==> src/rtl/counter_sync_updown_mod_if.sv <==
// Control/status bundle for counter_sync_updown_mod: step/load controls in, count/Tc/Ovf out.
// Handshake: no valid/ready pair; En qualifies one step per Clk edge, Load qualifies LoadVal on that edge.
interface counter_sync_updown_mod_if #(
  parameter int WIDTH = 4
);
  logic             En;
  logic             Up;
  logic             Load;
  logic [WIDTH-1:0] LoadVal;
  logic [WIDTH-1:0] count;
  logic             Tc;
  logic             Ovf;

  modport master (
    output En, Up, Load, LoadVal,
    input  count, Tc, Ovf
  );

  modport slave (
    input  En, Up, Load, LoadVal,
    output count, Tc, Ovf
  );
endinterface

==> src/rtl/counter_sync_updown_mod.sv <==
// Synchronous up/down modulo-MODULUS counter with clamped load, wrap or saturate boundaries,
// combinational terminal count for cascading and a sticky overflow/underflow flag.
module counter_sync_updown_mod #(
  parameter int WIDTH    = 4,
  parameter int MODULUS  = 16,
  parameter bit SATURATE = 1'b0
) (
  input  logic                     Clk,
  input  logic                     Clr,
  counter_sync_updown_mod_if.slave bus
);

  if (WIDTH < 2 || WIDTH > 16) begin : g_bad_width
    $error("counter_sync_updown_mod: WIDTH %0d outside 2..16", WIDTH);
  end
  if (MODULUS < 2 || MODULUS > (1 << WIDTH)) begin : g_bad_modulus
    $error("counter_sync_updown_mod: MODULUS %0d outside 2..2**WIDTH", MODULUS);
  end
  if ($bits(bus.count) != WIDTH) begin : g_bad_if_width
    $error("counter_sync_updown_mod: interface WIDTH does not match counter WIDTH");
  end

  localparam logic [WIDTH-1:0] CNT_MAX  = WIDTH'(MODULUS - 1);
  localparam logic [WIDTH-1:0] CNT_ZERO = '0;
  localparam logic [WIDTH-1:0] CNT_ONE  = WIDTH'(1);

  logic [WIDTH-1:0] count_q;
  logic [WIDTH-1:0] count_d;
  logic             ovf_q;
  logic             ovf_d;
  logic [WIDTH-1:0] load_val;
  logic             at_top;
  logic             at_bot;

  // A full binary modulus cannot see an out-of-range load, so the clamp compare is omitted there.
  if (MODULUS == (1 << WIDTH)) begin : g_no_clamp
    assign load_val = bus.LoadVal;
  end else begin : g_clamp
    assign load_val = (bus.LoadVal > CNT_MAX) ? CNT_MAX : bus.LoadVal;
  end

  assign at_top = (count_q == CNT_MAX);
  assign at_bot = (count_q == CNT_ZERO);

  always_comb begin
    count_d = count_q;
    ovf_d   = ovf_q;
    if (bus.Load) begin
      count_d = load_val;
      ovf_d   = 1'b0;
    end else if (bus.En) begin
      if (bus.Up) begin
        if (at_top) begin
          ovf_d   = 1'b1;
          count_d = SATURATE ? count_q : CNT_ZERO;
        end else begin
          count_d = count_q + CNT_ONE;
        end
      end else begin
        if (at_bot) begin
          ovf_d   = 1'b1;
          count_d = SATURATE ? count_q : CNT_MAX;
        end else begin
          count_d = count_q - CNT_ONE;
        end
      end
    end
  end

  always_ff @(posedge Clk) begin
    if (Clr) begin
      count_q <= CNT_ZERO;
      ovf_q   <= 1'b0;
    end else begin
      count_q <= count_d;
      ovf_q   <= ovf_d;
    end
  end

  // Tc deliberately ignores Load so a cascade sees the boundary from En/Up/count alone.
  assign bus.Tc    = bus.En & ((bus.Up & at_top) | (~bus.Up & at_bot));
  assign bus.count = count_q;
  assign bus.Ovf   = ovf_q;

endmodule

==> src/flat_wrapper.sv <==
// flat-port wrapper written by rule: the top's interface ports become plain ports
module counter_sync_updown_mod_flat 
#(
  parameter int WIDTH    = 4,
  parameter int MODULUS  = 16,
  parameter bit SATURATE = 1'b0
)
  (Clk, Clr, bus_En, bus_Up, bus_Load, bus_LoadVal, bus_count, bus_Tc, bus_Ovf);
  counter_sync_updown_mod_if #(.WIDTH(WIDTH)) bus_i ();
  input  logic Clk;
  input  logic Clr;
  input wire logic [$bits(bus_i.En)-1:0] bus_En;
  input wire logic [$bits(bus_i.Up)-1:0] bus_Up;
  input wire logic [$bits(bus_i.Load)-1:0] bus_Load;
  input wire logic [$bits(bus_i.LoadVal)-1:0] bus_LoadVal;
  output wire logic [$bits(bus_i.count)-1:0] bus_count;
  output wire logic [$bits(bus_i.Tc)-1:0] bus_Tc;
  output wire logic [$bits(bus_i.Ovf)-1:0] bus_Ovf;
  assign bus_i.En = bus_En;
  assign bus_i.Up = bus_Up;
  assign bus_i.Load = bus_Load;
  assign bus_i.LoadVal = bus_LoadVal;
  assign bus_count = bus_i.count;
  assign bus_Tc = bus_i.Tc;
  assign bus_Ovf = bus_i.Ovf;
  counter_sync_updown_mod #(.WIDTH(WIDTH), .MODULUS(MODULUS), .SATURATE(SATURATE)) u_core (.Clk(Clk), .Clr(Clr), .bus(bus_i));
endmodule
==> config.mk <==
export PLATFORM = ihp-sg13g2
export DESIGN_NAME = counter_sync_updown_mod_flat
export DESIGN_NICKNAME = d
export VERILOG_FILES = /design/src/rtl/counter_sync_updown_mod_if.sv /design/src/rtl/counter_sync_updown_mod.sv /design/src/flat_wrapper.sv
export SDC_FILE = /design/constraint.sdc
export NUM_CORES = 1
export LEC_CHECK = 0
export ABC_AREA = 1
export BUFFER_PORTS_ARGS = -buffer_cell sg13g2_buf_2
export CORE_AREA = 20 20 83 86
export DETAILED_ROUTE_END_ITERATION = 7
export DIE_AREA = 0 0 103 106
export PLACE_DENSITY = 0.31
export RECOVER_POWER = 25
export SLEW_MARGIN = 0
export SYNTH_ARGS = -nofsm -noshare
export SYNTH_HDL_FRONTEND = slang
export SYNTH_SLANG_ARGS = --single-unit
export TNS_END_PERCENT = 100
==> constraint.sdc <==
create_clock -name Clk -period 0.9 [get_ports Clk]
set_clock_uncertainty 0.1 [all_clocks]
set_input_delay 0 -clock Clk [delete_from_list [all_inputs] [get_ports Clk]]
set_output_delay 0 -clock Clk [all_outputs]
set_load 0.005 [all_outputs]
==> results of run 1 <==
## area by class of cell
type	count	share of cell area [%]
clock inverters	1	0.570
flip-flops and latches	5	26.2
inverters	8	4.75
repair buffers	30	29.3
tie cells	5	3.80
clock buffers	3	2.85
multi-input cells	34	32.5
## final timing paths
kind | start | endpoint | slack, ns | depth (start not counted)
min | bus_LoadVal[1] | u_core.bus.count[1] | -0.003 | 3
max | u_core.bus.count[1] | bus_Tc | -0.04 | 7
max reg2reg | u_core.bus.count[1] | u_core.bus.count[3] | 0.02 | 6
min reg2reg | u_core.bus.Ovf | u_core.bus.Ovf | 0.20 | 2
## cell usage after synthesis, drive strengths merged
library cell,n,area [sq um]
o21ai,2,18.1
a22oi,3,32.5
tiehi,1,7.26
a21oi,7,63.5
inv,8,45.4
nand3,4,36.3
dfrbpq,5,245
nor2,5,43.5
nand2,12,90.7
xnor2,1,14.5
## worst max-delay path, cell delays in order (launching register included)
cell	delay (ns)
dfrbpq_2	0.20
nor2_2	0.07
nand3_1	0.10
nand2_1	0.06
nand3_1	0.10
buf_1	0.08
inv_1	0.03
buf_2	0.07
## power by group through the flow
| stage | combinational [uW] | sequential [uW] | clock, uW |
|---|---|---|---|
| after global placement | 92.4 | 331 | 0 |
| after detailed placement | 90.2 | 331 | 0 |
| after global routing | 120 | 332 | 149 |
| after floorplan | 42.0 | 330 | 0 |
| final | 105 | 330 | 131 |
| after CTS | 108 | 329 | 139 |
## sequential cells by signal, indices dropped and copies added (netlist names)
signal,count
u_core.bus.count,4
u_core.bus.Ovf,1
## routing by layer
| metal | vias up | share of wire (%) | global-route usage (%) | wire length (um) |
|---|---|---|---|---|
| Metal1 | 231 | - | - | - |
| Metal2 | 154 | 49 | 4.78 | 794 |
| Metal3 | 2 | 50 | 4.48 | 819 |
| Metal4 | 0 | 0.62 | 0 | 10 |
| Metal5 | - | 0 | 0 | 0 |
## what timing repair did
item                                   4_1_cts  5_1_grt
pin swaps                                    4        3
endpoints found under the hold margin        5        0
gates resized for setup                      5        3
hold buffers                                 4        0
gates cloned                                 0        0
setup buffers                                6        1
setup endpoints to repair                    2        5
## metrics by stage
stage | total power [uW] | instances | utilization (%)
2_1_floorplan | 372 | 52 | -
3_3_place_gp | 423 | 73 | 21.3
3_5_place_dp | 421 | 73 | 21.3
4_1_cts | 576 | 87 | 25.4
5_1_grt | 600 | 86 | 25.3
6_report | 567 | 86 | 25.3
## logic make-up (layout without fill, tap and decap cells)
group / Yosys count / in the layout
XOR/XNOR: 1 / 1
buffers and inverters: 8 / 42
other: 1 / 5
AND/OR/NAND/NOR: 21 / 21
AO/OA/AOI/OAI: 12 / 12
flip-flops: 5 / 5
==> summary.txt, run 1 <==
Die
  – # rows: 16
  – Die area: 0.0109 sq mm
  – Top Ports: 15
  – Initial core utilization: roughly 16%
  – Die span in x: 103 um
  – Core footprint: approximately 0.0038 sq mm
  – Die H: 106 um
  – TAP cells: 0

Drt
  – Via count: a little under 400
  – Routed Antenna Nets: 0
  – Routed len/inst: roughly 19 um
  – DR pass1 iterations: 2
  – Via-to-Cell Ratio: 4.50
  – Total Routed Length: around 1.6 mm
  – Post-route DRC: 0
  – Initial DRC count: 4

Timing
  – Final WS setup: -0.0412 ns
  – RSZ-0062 raised after global routing: true
  – WHS: -0.00291 ns
  – Normalized max-slew margin: between 90% and 100%
  – Worst-Margin Slew: 0.132 ns
  – FMAX: 1060 MHz
  – Max-fanout violation count: 0
  – Slew Limit Fails: 0
  – Final count of hold timing violations: 1
  – Final worst path period share: 105%
  – Final TNS setup: -0.0412 ns
  – Endpoints failing setup: 1
  – Post-route minimum period: about 0.94 ns

Layout
  – Area of the multi-input gates: 310 sq um
  – FILL cells: ~290
  – Area Growth Syn to Fin: 59.9%
  – FF+latch area: 250 sq um
  – Most common cell after layout, fill and taps aside: buf_2
  – Ant. Diodes: 0
  – Fin nets: 96
  – Fraction of layout cells with a size suffix above 1: roughly a third
  – Post-layout instance area: 954 sq um
  – Most frequent cells in the layout: buf_2, buf_1, nand2_1, inv_1, a21oi_1

Pwr
  – Switching power of the nets: 122 uW
  – Internal Power: about 440 uW
  – Combinational power share: 18.6%
  – P_leak: approximately 0.18 uW
  – Clk pwr share: between 20% and 30%
  – Switch share: between 20% and 30%
  – VDD IR-drop max: approximately 0.0021 V
  – Sequential share of power: approximately 58%
  – Pwr Density: slightly below 600 mW/mm^2

Placed design
  – Hpwl dp: 1.35 mm
  – Dpl cell area: about 800 sq um
  – Post-place setup slack: -0.00619 ns
  – RePlAce Congestion: around 0.52
  – I/O Buffers: 14

Status
  – Status: complete, but fails checks
  – Violated checks: hold timing, setup timing

Job
  – Max Cap Viol: 0

Worst hold path
  – Hold WC Path Type: input pin to flip-flop

CTS
  – Clk pin slew, worst setup/hold paths: approximately 0.04 ns
  – CTS tree: built
  – Worst skew pair latency: 0.15 ns
  – H-tree levels: 1
  – Clock Tree Buf Depth: 2
  – Clock buffer count from CTS: 3
  – Clock root buffer: buf_2
  – Sink Count: 5

GRT
  – Global-route usage over all layers: 2.31%
  – Initial antenna violation count: 0
  – Grt ovf: 0
  – Largest net degree at the start of global routing: 6
  – Vias in the first global route: between 400 and 500
  – First-pass GRT wire length: around 2.5 mm

Synth
  – YS warnings: 1
  – Simple-Gate Fraction of Synth Area: between 20% and 30%
  – Synthesized instance count: 48
  – Mux contribution to synthesized area: 0%
  – Post-synthesis compound-gate area fraction: 19.1%
  – #FFs+latches synth: 5
  – Unique masters post-synth: 13
  – Largest family of logic cells by synthesized area: simple AND/OR/NAND/NOR gates
  – Mapped Area: about 600 sq um
  – Avg Inst Size Synth: 12.4 sq um
  – Post-synthesis xor/xnor area fraction: between 2 and 2.5%
  – Sequential fraction of the synthesis area: around 41%

Worst setup path
  – CP arrival: approximately 0.84 ns
  – Data required, critical path: about 0.80 ns
  – Startpoint class of the critical path: flip-flop
  – Kind of critical path: flip-flop to output pin
  – Worst setup EP type: output pin
  – Critical Path Fanout Max: 4
No activity file was read; power rests on OpenSTA's default activity.
==> run 2, diff against run 1 <==
--- a/config.mk
+++ b/config.mk
@@ -10,7 +10,7 @@
 export CORE_AREA = 20 20 83 86
 export DETAILED_ROUTE_END_ITERATION = 7
 export DIE_AREA = 0 0 103 106
-export PLACE_DENSITY = 0.31
+export PLACE_DENSITY = 0.3
 export RECOVER_POWER = 25
 export SLEW_MARGIN = 0
 export SYNTH_ARGS = -nofsm -noshare
==> constraint.sdc (replaced) <==
create_clock -name Clk -period 1 [get_ports Clk]
set_clock_uncertainty 0.1 [all_clocks]
set_input_delay 0 -clock Clk [delete_from_list [all_inputs] [get_ports Clk]]
set_output_delay 0 -clock Clk [all_outputs]
set_load 0.005 [all_outputs]
==> run 2 against run 1 <==
The run now ends clean. Utilization decreased by 0.72 points. Critical path depth unchanged. Count of clock-buffer cells in the layout unchanged. First-iteration DRC count increased to 11 times the previous value. Sequential power decreased by 11%. Cell count decreased by 5.8%. Sequential cell count unchanged. Setup slack improved by 0.12 ns. Largest cell class unchanged.
==> summary.txt, run 2 (same netlist as run 1, synthesis figures left out) <==
Status
  – Status: finished clean

Timing
  – Endpoints failing setup: 0 (-1)
  – RSZ-0062 raised after global routing: false
  – FMAX: 1090 MHz
  – Final count of hold timing violations: 0 (-1)
  – Max-fanout violation count: 0 (unchanged)
  – Post-route minimum period: a little over 0.9 ns
  – Worst-Margin Slew: 0.148 ns (+0.0164 ns)
  – Slew Limit Fails: 0 (unchanged)
  – Final TNS setup: 0 ns (+0.0412 ns)
  – Final worst path period share: around nine tenths
  – Normalized max-slew margin: 94.1% (-0.65 points)

Worst setup path
  – Kind of critical path: flip-flop to flip-flop
  – Worst setup EP type: flip-flop
  – Worst-path cell chain: nand2_2 -> nor2_2 -> nand2_2 -> nand2_1 -> nand3_1 -> buf_1 -> a21oi_1
  – Critical path's slowest cell: dfrbpq_2
  – Slowest stage delay, CP: 0.21 ns (about the same)
  – Flop2flop setup slack: 0.08 ns (+0.06 ns)
  – CP arrival: 0.84 ns (about the same)
  – Data required, critical path: 0.93 ns (+0.13 ns)
  – Top cell by count, worst path: nand2_2
  – Startpoint class of the critical path: flip-flop
  – Critical Path Fanout Max: 4 (unchanged)

Drt
  – Post-route DRC: 0 (unchanged)
  – Initial DRC count: 42 (+38)
  – Total Routed Length: 1.62 mm (-0.55%)
  – Via-to-Cell Ratio: 4.72 (+4.8%)
  – DR pass1 iterations: 2 (unchanged)
  – Routed Antenna Nets: 0 (unchanged)
  – Routed len/inst: 20.0 um (+5.6%)
  – Via count: 382 (-1.3%)

GRT
  – Grt ovf: 0 (unchanged)
  – Vias in the first global route: 402 (-8.0%)
  – Largest net degree at the start of global routing: 6 (unchanged)
  – First-pass GRT wire length: 2.43 mm (-4.8%)
  – Initial antenna violation count: 0 (unchanged)
  – Global-route usage over all layers: 2.23% (-0.077 points)

CTS
  – CTS tree: built
  – H-tree levels: 1 (unchanged)
  – Clock root buffer: buf_2
  – Worst skew pair latency: 0.15 ns (about the same)
  – Clock buffer count from CTS: 3 (unchanged)
  – Clock Tree Buf Depth: 2 (unchanged)
  – Clk pin slew, worst setup/hold paths: 0.04 ns (about the same)
  – Sink Count: 5 (unchanged)

Die
  – Initial core utilization: 15.8% (unchanged)
  – Die H: 106 um (unchanged)
  – Die area: 0.0109 sq mm (unchanged)
  – Top Ports: 15 (unchanged)
  – # rows: 16 (unchanged)
  – TAP cells: 0 (unchanged)
  – Die span in x: 103 um (unchanged)
  – Core footprint: 0.00377 sq mm (unchanged)

Pwr
  – Sequential share of power: 57.7% (-0.5 points)
  – P_leak: 0.181 uW (+2.4%)
  – Switching power of the nets: 112 uW (-8.3%)
  – VDD IR-drop max: 0.00247 V (+17%)
  – Pwr Density: 551 mW/mm^2 (-7.2%)
  – Switch share: 21.9% (+0.37 points)
  – Clk pwr share: 24.0% (+0.8 points)
  – Combinational power share: 18.3% (-0.3 points)
  – Internal Power: 399 uW (-10%)

Layout
  – Most common cell after layout, fill and taps aside: buf_2
  – Area Growth Syn to Fin: 55.3%
  – Ant. Diodes: 0 (unchanged)
  – Fin nets: 91 (-5.2%)
  – Most frequent cells in the layout: buf_2, nand2_1, inv_1
  – Fraction of layout cells with a size suffix above 1: 29.6% (-1.8 points)
  – Fin util: 24.6% (-0.72 points)
  – Largest register FFs: 4 (unchanged)

Job
  – Max Cap Viol: 0 (unchanged)

Placed design
  – RePlAce Congestion: 0.509 (-2.4%)
  – Hpwl dp: 1.31 mm (-2.9%)
  – I/O Buffers: 14 (unchanged)

Worst hold path
  – Hold WC Path Type: input pin to flip-flop
==> run 2: cell types whose count changed in the layout (fill, tap and decap cells not counted), sizes merged <==
cell / change
buf: -7
dlygate4sd3: +2
==> run 2: path summary, 6_finish.rpt <==
| path | startpoint | end | cells after the start |
|---|---|---|---|
| setup / recovery | u_core.bus.count[1] | u_core.bus.Ovf | 7 |
| hold / removal | bus_Load | u_core.bus.count[0] | 3 |
| setup reg to reg | u_core.bus.count[1] | u_core.bus.Ovf | 7 |
| hold reg to reg | u_core.bus.Ovf | u_core.bus.Ovf | 2 |
==> run 2: repair_timing <==
| item | in CTS | in global routing |
|---|---|---|
| hold buffers | 6 | 0 |
| hold endpoints to repair | 5 | 0 |
| setup buffers | 1 | 1 |
| pin swaps | 1 | 2 |
| gates resized for setup | 0 | 3 |
| setup endpoints to repair | 1 | 2 |
==> run 2: routing by layer <==
metal	wire length, um	track usage [%]	vias to the layer above
Metal1	-	-	221
Metal2	807	4.74	161
Metal3	809	4.25	0
Metal4	0	0	0
Metal5	0	0	-
==> run 2: layout make-up <==
cell class	count	area, sq um
fillers	274	2850
tie cells	5	36.3
clock buffers	3	27.2
clock inverters	1	5.44
inverters	8	45.4
multi-input cells	34	303
flip-flops and latches	5	249
repair buffers	25	261
==> run 2: power by group through the flow <==
stage          sequential [uW]  combinational (uW)  clock, uW
6_report                   295                93.4        122
5_1_grt                    296                 105        141
4_1_cts                    293                94.5        130
3_5_place_dp               297                77.2          0
3_3_place_gp               297                79.2          0
2_1_floorplan              297                37.8          0
==> run 2: worst max-delay path, delay by kind of cell, from the launching register on <==
kind,cells,cell delay (ns)
AO/OA/AOI/OAI,1,0.06
AND/OR/NAND/NOR,5,0.34
buffers and inverters,1,0.09
flip-flops,1,0.21
==> run 2: per-stage QoR <==
step / cells / setup WS (ns) / hold slack (ns) / area, sq um / total power (uW)
floorplan: 52 / 0.147 / -0.0473 / 626 / 335
global placement: 69 / 0.0704 / 0.0590 / 775 / 376
detailed placement: 69 / 0.0623 / 0.0648 / 775 / 374
CTS: 80 / 0.0169 / 0.0121 / 914 / 517
global route: 81 / 0.000899 / 0.0194 / 927 / 542
finish: 81 / 0.0817 / 0.0119 / 927 / 511
==> run 3, diff against run 2 <==
--- a/config.mk
+++ b/config.mk
@@ -5,14 +5,13 @@
 export SDC_FILE = /design/constraint.sdc
 export NUM_CORES = 1
 export LEC_CHECK = 0
-export ABC_AREA = 1
 export BUFFER_PORTS_ARGS = -buffer_cell sg13g2_buf_2
 export CORE_AREA = 20 20 83 86
 export DETAILED_ROUTE_END_ITERATION = 7
 export DIE_AREA = 0 0 103 106
 export PLACE_DENSITY = 0.3
 export RECOVER_POWER = 25
-export SLEW_MARGIN = 0
+export SLEW_MARGIN = 15
 export SYNTH_ARGS = -nofsm -noshare
 export SYNTH_HDL_FRONTEND = slang
 export SYNTH_SLANG_ARGS = --single-unit
==> run 3 against run 2 <==
Register-to-register slack worse by 0.03 ns. Setup slack worse by 0.029 ns. Largest cell class unchanged. Sequential share of layout area up 1.3 points. Non-clock buffer count down 2. Utilization down 0.96 points. Clock power down 4%. Global-route usage down 0.18 points. Maximum frequency down 3.1%. Largest power group unchanged.
==> summary.txt, run 3 <==
Timing
  – Normalized max-slew margin: 94.9% (+0.82 points)
  – Slew Limit Fails: 0 (unchanged)
  – Final worst path period share: 94.8% (+2.9 points)
  – Max-fanout violation count: 0 (unchanged)
  – Endpoints failing setup: 0 (unchanged)
  – Final WS setup: 0.0523 ns (-0.0294 ns)
  – Worst-Margin Slew: 0.127 ns (-0.0205 ns)
  – Final count of hold timing violations: 0 (unchanged)
  – FMAX: 1060 MHz (-3.1%)
  – WHS: 0.167 ns (+0.155 ns)
  – Post-route minimum period: 0.948 ns (+0.0294 ns)

Status
  – Status: finished clean

Drt
  – Via-to-Cell Ratio: 4.59 (-2.7%)
  – Post-route DRC: 0 (unchanged)
  – Initial DRC count: 10 (-76%)
  – Routed len/inst: 22.1 um (+11%)
  – Routed Antenna Nets: 0 (unchanged)
  – Via count: 303 (-21%)
  – DR pass1 iterations: 2 (unchanged)
  – Total Routed Length: 1.46 mm (-9.7%)

Die
  – # rows: 16 (unchanged)
  – Die area: 0.0109 sq mm (unchanged)
  – Core footprint: 0.00377 sq mm (unchanged)
  – Die span in x: 103 um (unchanged)
  – TAP cells: 0 (unchanged)
  – Initial core utilization: 15.1% (-0.72 points)
  – Die H: 106 um (unchanged)
  – Top Ports: 15 (unchanged)

GRT
  – First-pass GRT wire length: 2.16 mm (-11%)
  – Largest net degree at the start of global routing: 8 (+2)
  – Initial antenna violation count: 0 (unchanged)
  – Grt ovf: 0 (unchanged)
  – Global-route usage over all layers: 2.05% (-0.18 points)
  – Vias in the first global route: 339 (-16%)

Synth
  – Sequential fraction of the synthesis area: 43.0% (+2.0 points)
  – #FFs+latches synth: 5 (unchanged)
  – Avg Inst Size Synth: 16.3 sq um (+31%)
  – Post-synthesis compound-gate area fraction: 18.5% (-0.66 points)
  – Dominant synthesized flop cell: dfrbpq_1
  – Synthesized instance count: 35 (-27%)
  – Mux contribution to synthesized area: 3.50% (+3.5 points)
  – Post-synth top cells: a21oi_1, dfrbpq_1, o21ai_1
  – YS warnings: 1 (unchanged)
  – Unique masters post-synth: 16 (+3)
  – Post-synthesis xor/xnor area fraction: 10.2% (+7.8 points)
  – Mapped Area: 570 sq um (-4.6%)
  – Top cells by area, synth: dfrbpq_1, a21oi_1, o21ai_1
  – Share of the synthesized area in the top cell type: 43.0% (+2.0 points)
  – Largest family of logic cells by synthesized area: simple AND/OR/NAND/NOR gates
  – Simple-Gate Fraction of Synth Area: 20.7% (-7.9 points)
  – Synth area leader: dfrbpq_1

Pwr
  – VDD IR-drop max: 0.00227 V (-7.8%)
  – P_leak: 0.182 uW (+0.44%)
  – Pwr Density: 569 mW/mm^2 (+3.2%)

Layout
  – Most frequent cells in the layout: buf_2, dlygate4sd3_1, o21ai_1, a21oi_1, tiehi
  – Fin nets: 76 (-16%)
  – Ant. Diodes: 0 (unchanged)
  – Final std cells w/o fill: 66 (-19%)
  – Area Growth Syn to Fin: 56.4%
  – Fin util: 23.6% (-0.96 points)
  – Fraction of layout cells with a size suffix above 1: 34.8% (+5.2 points)
  – Most common cell after layout, fill and taps aside: buf_2
  – Largest register FFs: 4 (unchanged)

Worst setup path
  – Critical Path Fanout Max: 6 (+2)
  – Data required, critical path: 0.93 ns (about the same)
  – Worst setup EP type: flip-flop
  – Kind of critical path: flip-flop to flip-flop
  – Startpoint class of the critical path: flip-flop
  – Critical path's slowest cell: dfrbpq_2
  – CP arrival: 0.87 ns (+0.03 ns)
  – Worst Path Buf+Inv: 1 (unchanged)
  – Slowest stage delay, CP: 0.22 ns (about the same)
  – Worst-path cell chain: buf_1 -> xnor2_1 -> and3_1 -> o21ai_1 -> a21oi_1
  – Worst path top cell family by delay: flip-flops

Placed design
  – RePlAce Congestion: 0.528 (+3.7%)
  – Placed cell count: 53 (-23%)
  – Hpwl dp: 1.17 mm (-10%)
  – Post-place setup slack: 0.0139 ns (-0.0485 ns)
  – I/O Buffers: 14 (unchanged)

CTS
  – Clk pin slew, worst setup/hold paths: 0.04 ns (about the same)
  – CTS tree: built
  – Clock root buffer: buf_2
  – Clock buffer count from CTS: 3 (unchanged)
  – Worst skew pair latency: 0.15 ns (about the same)
  – Sink Count: 5 (unchanged)
  – Clock Tree Buf Depth: 2 (unchanged)
  – H-tree levels: 1 (unchanged)

Job
  – Max Cap Viol: 0 (unchanged)

Worst hold path
  – Hold WC Path Type: input pin to flip-flop
run 3: cell count changes in the layout (fill, tap and decap cells not counted), moves of 3 or more:
cell     delta
a22oi_1     -3
inv_1       -4
nand2_1     -7
nand3_1     -4
nor2_1      -3
o21ai_1     +3
xor2_1      +3
run 3: where the power goes:
group / total [uW] / internal, uW / switching (uW)
clock: 117 / 61.9 / 54.8
combinational: 90.0 / 53.0 / 37.0
sequential: 300 / 289 / 11.1
run 3: path summary, 6_finish.rpt:
check / start / end / slack [ns] / depth (start not counted)
worst max-delay path: u_core.bus.count[0] / u_core.bus.count[1] / 0.05 / 5
worst min-delay path: bus_Up / u_core.bus.Ovf / 0.17 / 5
worst max register to register: u_core.bus.count[0] / u_core.bus.count[1] / 0.05 / 5
worst min register to register: u_core.bus.Ovf / u_core.bus.Ovf / 0.19 / 2
run 3: worst reg2reg max path, stage delays in order, from the launching register on:
cell	delay, ns
dfrbpq_2	0.22
buf_1	0.10
xnor2_1	0.12
and3_1	0.15
o21ai_1	0.07
a21oi_1	0.07
run 3: what timing repair did:
action,4_1_cts,5_1_grt
endpoints found under the setup margin,2,2
resized for setup,1,2
hold buffers,7,0
pin swaps,0,1
setup buffers,0,2
endpoints found under the hold margin,5,0
run 3: stage by stage:
step | power [uW] | area [sq um] | TNS (ns)
after floorplan | 335 | 599 | 0
after global placement | 373 | 726 | 0
after detailed placement | 372 | 726 | 0
after CTS | 509 | 875 | 0
after global routing | 535 | 891 | -0.00255
final | 507 | 891 | 0
run 3: final cells by class:
type | instances | area, sq um
flip-flops and latches | 5 | 250
tie cells | 5 | 36.3
multi-input cells | 26 | 301
clock buffers | 3 | 27.2
fillers | 281 | 2880
inverters | 3 | 16.3
clock inverters | 1 | 5.44
repair buffers | 23 | 254
run 3: kinds of logic after synthesis:
logic type             after synthesis
AO/OA/AOI/OAI                       11
multiplexers                         1
other                                1
AND/OR/NAND/NOR                     10
XOR/XNOR                             4
buffers and inverters                3
flip-flops                           5
run 3: routing by layer:
metal	vias up	wire length [um]	track usage, %
Metal1	184	-	-
Metal2	119	810	5.29
Metal3	0	649	3.23
Metal4	0	0	0
Metal5	-	0	0
